[src/rtl/led_panel_receiver.sv]
// HUB75-style LED panel bus receiver: samples the panel bus, rebuilds one 64-column row
// and decodes FM6126 register writes from latch pulse lengths.
module led_panel_receiver #(
    parameter int unsigned MIN_OVERSAMPLE = 4
) (
    input  logic        clk,
    input  logic        reset,
    input  logic [15:0] LED_PANEL,
    input  logic [5:0]  rd_x,
    output logic [2:0]  rd_rgb0,
    output logic [2:0]  rd_rgb1,
    output logic [4:0]  row_addr,
    output logic        row_valid,
    output logic        err_cols,
    output logic        err_latch,
    output logic [15:0] reg1,
    output logic [15:0] reg2,
    output logic [1:0]  reg_wr,
    output logic        blank_q
);

    localparam int unsigned NCOLS   = 64;
    localparam int unsigned PIX_W   = 6;
    localparam int unsigned REG_W   = 16;
    localparam int unsigned COL_W   = 7;
    localparam int unsigned LAT_W   = 5;
    localparam int unsigned LAT_REG1 = 11;
    localparam int unsigned LAT_REG2 = 12;

    if (MIN_OVERSAMPLE < 2) begin : g_param_check
        $error("MIN_OVERSAMPLE must be at least 2");
    end

    typedef enum logic [1:0] {IDLE, SHIFT, LATCH} state_t;

    state_t             state_q;
    state_t             state_d;
    logic [15:0]        s1;
    logic [15:0]        s2;
    logic [15:0]        s2_d;
    logic [PIX_W-1:0]   shift_buf [NCOLS];
    logic [PIX_W-1:0]   lat_buf   [NCOLS];
    logic [REG_W-1:0]   reg_sr;
    logic [COL_W-1:0]   col_cnt;
    logic [LAT_W-1:0]   lat_cnt;
    logic               sclk_rise_c;
    logic               latch_rise_c;
    logic               latch_fall_c;
    logic               eval_c;
    logic [4:0]         addr_s;
    logic [PIX_W-1:0]   pix_s;
    logic               unused_bits;

    assign sclk_rise_c  = s2[14] & ~s2_d[14];
    assign latch_rise_c = s2[13] & ~s2_d[13];
    assign latch_fall_c = ~s2[13] & s2_d[13];
    assign addr_s       = {s2[15], s2[11:8]};
    assign pix_s        = {s2[6:4], s2[2:0]};
    assign blank_q      = s2[12];
    assign unused_bits  = ^{s2[3], s2[7], s2_d[15], s2_d[12:0]};

    assign rd_rgb0 = lat_buf[rd_x][2:0];
    assign rd_rgb1 = lat_buf[rd_x][5:3];

    // State register
    always_ff @(posedge clk) begin
        if (reset) begin
            state_q <= IDLE;
        end else begin
            state_q <= state_d;
        end
    end

    // Next state; eval_c marks the cycle a latch pulse is judged
    always_comb begin
        state_d = state_q;
        eval_c  = 1'b0;
        unique case (state_q)
            IDLE: begin
                if (latch_rise_c) begin
                    state_d = LATCH;
                end else if (sclk_rise_c && !s2[13]) begin
                    state_d = SHIFT;
                end
            end
            SHIFT: begin
                if (latch_rise_c) begin
                    state_d = LATCH;
                end
            end
            LATCH: begin
                if (latch_fall_c) begin
                    eval_c  = 1'b1;
                    state_d = sclk_rise_c ? SHIFT : IDLE;
                end
            end
            default: state_d = IDLE;
        endcase
    end

    // Synchronizer, shift path, counters and latch evaluation
    always_ff @(posedge clk) begin
        if (reset) begin
            s1        <= '0;
            s2        <= '0;
            s2_d      <= '0;
            shift_buf <= '{default: '0};
            lat_buf   <= '{default: '0};
            reg_sr    <= '0;
            col_cnt   <= '0;
            lat_cnt   <= '0;
            row_addr  <= '0;
            reg1      <= '0;
            reg2      <= '0;
            row_valid <= 1'b0;
            err_cols  <= 1'b0;
            err_latch <= 1'b0;
            reg_wr    <= '0;
        end else begin
            s1        <= LED_PANEL;
            s2        <= s1;
            s2_d      <= s2;
            row_valid <= 1'b0;
            err_cols  <= 1'b0;
            err_latch <= 1'b0;
            reg_wr    <= '0;

            if (sclk_rise_c) begin
                for (int i = 0; i < NCOLS - 1; i++) begin
                    shift_buf[i] <= shift_buf[i+1];
                end
                shift_buf[NCOLS-1] <= pix_s;
                reg_sr <= {reg_sr[REG_W-2:0], s2[0]};
            end

            if (eval_c) begin
                // A coincident sclk rise belongs to the next row
                col_cnt <= sclk_rise_c ? COL_W'(1) : '0;
                lat_cnt <= '0;
                case (lat_cnt)
                    LAT_W'(0): begin
                        lat_buf   <= shift_buf;
                        row_addr  <= addr_s;
                        row_valid <= 1'b1;
                        err_cols  <= (col_cnt != COL_W'(NCOLS));
                    end
                    LAT_W'(LAT_REG1): begin
                        reg1   <= reg_sr;
                        reg_wr <= 2'b01;
                    end
                    LAT_W'(LAT_REG2): begin
                        reg2   <= reg_sr;
                        reg_wr <= 2'b10;
                    end
                    default: err_latch <= 1'b1;
                endcase
            end else if (sclk_rise_c) begin
                if (s2[13]) begin
                    if (lat_cnt != '1) lat_cnt <= lat_cnt + LAT_W'(1);
                end else begin
                    if (col_cnt != '1) col_cnt <= col_cnt + COL_W'(1);
                end
            end
        end
    end

endmodule

[config.mk]
export PLATFORM = ihp-sg13g2
export DESIGN_NAME = led_panel_receiver
export DESIGN_NICKNAME = d
export VERILOG_FILES = /design/src/rtl/led_panel_receiver.sv
export SDC_FILE = /design/constraint.sdc
export NUM_CORES = 2
export LEC_CHECK = 0
export ABC_AREA = 1
export BUFFER_PORTS_ARGS = -buffer_cell sg13g2_buf_1
export CAP_MARGIN = 5
export CORE_MARGIN = 20
export CORE_UTILIZATION = 61
export CTS_CLUSTER_SIZE = 6
export DETAILED_ROUTE_END_ITERATION = 10
export PLACE_DENSITY = 0.92
export SKIP_LAST_GASP = 1
export SYNTH_ARGS = -nofsm -noshare
export SYNTH_HDL_FRONTEND = slang
export SYNTH_SLANG_ARGS = --single-unit
[constraint.sdc]
create_clock -name clk -period 1.4 [get_ports clk]
set_input_delay 0.14 -clock clk [delete_from_list [all_inputs] [get_ports clk]]
set_output_delay 0.14 -clock clk [all_outputs]
set_load 0.005 [all_outputs]
==> impl_metrics.toml <==
[outcome]
status = "finished with violations"
violations = "fanout limit, setup timing"

[yosys]
yosysWarnings = 1
yosysSeqAreaShare = 0.587
ys_ff_latch = 854
ys.flop_type = "dfrbpq_1"
synthCells = 4356
avgSynthCellArea_um2 = 16.4
syn_area_mm2 = 0.0713
ys_types = 26

[place]
place.gp.congestion = 0.462
dp_hpwl_um = 103000
io_buffers = 70
dp_slack_ns = -0.400

[drt]
vias = 47820
avgViaCountPerCell = 8.06
wl_metal3_um = 89200
wl_metal4_um = 82700
drt_iter0_markers = 8454
drc_errors = 0
drtPass1Iterations = 8
wl_metal2_um = 106000
wl_um = 282000
drt-wirelength-per-cell_um = 47.5
ant_nets = 0

[worst_setup_path]
critPathLaunchType = "flip-flop"
crit_path_cell_trace = "nor2_1, nor2b_1, nand2_2, nand3_1, nand3_1, nand3_1, nand3_1, buf_4, nand2_2, buf_2"
cp.arrival_ns = 1.77
crit_path_end_kind = "output pin"
crit_required_ns = 1.26
slowest_stage = "dfrbpq_1"
cp_common_cell = "nand3_1"
critPathMaxStageDelay_ns = 0.20
crit_type = "flip-flop to output pin"
critPathMaxFanout = 2

[cts]
cts_tree = "built"
ctsRootBufferMaster = "buf_16"
clk-insertion-delay-late_ns = 0.44
cts_max_path_buffers = 4
path_clk_slew_ns = 0.03
cts_buffers = 192
clock-sinks = 854
cts_max_level = 5

[global_routing]
grt_pass1_vias = 40347
grt_pass1_wl_um = 332000
track_usage = 0.197
antenna_found_initial = 1
grt_max_degree = 17
overflow = 0

[cells_and_area]
n_antenna_cell = 0
area_growth_pct = 35.1
fin_nets = 5943
drive_gt1_frac = 0.129

[floorplan]
die_area_mm2 = 0.146
die_y_um = 382
taps = 0
io_pins = 73
fp.dieW_um = 382
initial_utilization = 0.621
rows = 89
core_area_mm2 = 0.115

[pwr]
p_per_area_mw_per_mm2 = 729
p_clk_frac = 0.461
max-vdd-ir-drop_mv = 13.5
seq_power_share = 0.488
p_comb_frac = 0.051
power.switching_uw = 13900
leakage_uw = 2.31
power.share.switching = 0.198
p_int_uw = 56300

[timing]
holdWs_ns = 0.252
maxSlewHeadroom = 0.855
tns_ns = -41.24
max_freq_ghz = 0.523
clock_skew_ns = 0.0360
worst_slack_ns = -0.514
rsz0062_at_grt = "yes"
drv_fanout = 1
worstMarginPinSlew_ns = 0.365
setup_viol = 446
fin_crit_sh = 1.37
drv_slew = 0
hold_viol_final = 0
min_period_ns = 1.91

[run]
maxCapViolations = 0

[worst_hold_path]
min_path_type = "input port to flip-flop"
[Yosys cell counts, types with 3 or more instances]
master / number / area, µm²
inv_1: 639 / 3480
nor4_1: 4 / 43.5
buf_1: 123 / 893
buf_4: 97 / 1410
nor2b_1: 36 / 327
nor2_2: 4 / 43.5
inv_2: 6 / 43.5
nand2b_1: 3 / 27.2
nand2_2: 3 / 32.7
dfrbpq_1: 854 / 41800
nand2_1: 392 / 2840
a21oi_1: 833 / 7560
nor3_1: 7 / 63.5
nor2_1: 37 / 269
o21ai_1: 836 / 7580
nand3_1: 323 / 2930
buf_2: 125 / 1130
buf_8: 24 / 566
[power groups by stage]
stage / Sequential [µW] / Clock [µW] / Combinational [µW]
3_3_place_gp: 34300 / 0 / 2320
4_1_cts: 34200 / 30700 / 2770
5_1_grt: 34200 / 32700 / 3670
2_1_floorplan: 34300 / 0 / 1600
3_5_place_dp: 34400 / 0 / 2450
6_report: 34200 / 32400 / 3610
[critical path: cells and delay by family, from the launching register on]
kind	cells	cell delay [ns]
buffers and inverters	2	0.24
flip-flops	1	0.20
AND/OR/NAND/NOR	8	0.92
[path summary, 6_finish.rpt]
check / start / cells after the start / to / slack (ns)
setup reg to reg: lat_cnt[2] / 7 / reg2[14] / -0.26
setup / recovery: lat_buf[57] / 10 / rd_rgb1[0] / -0.51
hold reg to reg: s1[10] / 1 / s2[10] / 0.27
hold / removal: LED_PANEL[10] / 3 / s1[10] / 0.25
[metal layers]
metal   vias up  GRT usage  share of wire
Metal1    17397          -              -
Metal2    21822      0.492           0.38
Metal3     7625      0.227           0.32
Metal4      976      0.109           0.29
Metal5        -   0.000555          0.015
[area by class of cell]
class | count | area (µm²)
clock inverter | 1 | 10.9
tie | 854 | 6200
multi-input combinational | 2484 | 22400
clock buffer | 207 | 9390
inverter | 646 | 3580
timing repair buffer | 887 | 12800
fill | 2503 | 18500
sequential | 854 | 41900
[cells by family after synthesis]
group           Yosys count  share of synthesized area
compound gates         1670                      0.213
buf+inv                1017                      0.107
flops                   854                      0.587
other cells               1                   0.000102
simple gates            814                     0.0934
[through the flow]
| step | cells | utilization | total power (µW) | area, µm² |
|---|---|---|---|---|
| floorplan | 5209 | - | 35900 | 77500 |
| global placement | 5580 | 0.704 | 36700 | 80800 |
| detailed placement | 5589 | 0.705 | 36800 | 80900 |
| CTS | 5839 | 0.796 | 67600 | 91400 |
| global route | 5933 | 0.839 | 70600 | 96300 |
| finish | 5933 | 0.839 | 70200 | 96300 |
[what timing repair did]
action | CTS | global route
hold buffers | 15 | 0
setup buffers | 29 | 112
setup endpoints to repair | 426 | 481
endpoints found under the hold margin | 15 | 0
resized for setup | 165 | 440
pin swaps | 65 | 132
[state kept, by name, summed over array words and instances (netlist names), 5 cells and up]
name	count
lat_cnt	5
s2	14
col_cnt	7
s1	14
reg2	16
shift_buf	384
reg1	16
row_addr	5
lat_buf	384
[placed cells by master (no fill, tap or decap), types with 4 or more instances in the layout]
master / count
buf_8: 111
buf_1: 495
inv_4: 4
o21ai_1: 836
dlygate4sd3_1: 15
nand2_2: 41
nor2_1: 33
dfrbpq_1: 841
nor3_1: 7
nand2_1: 354
dfrbpq_2: 13
inv_2: 28
nor2_2: 8
nor2b_1: 36
inv_1: 615
buf_2: 121
a21oi_2: 81
a21oi_1: 752
tiehi: 854
nand3_1: 323
buf_16: 310
buf_4: 42
No activity file was read; power rests on OpenSTA's default activity.
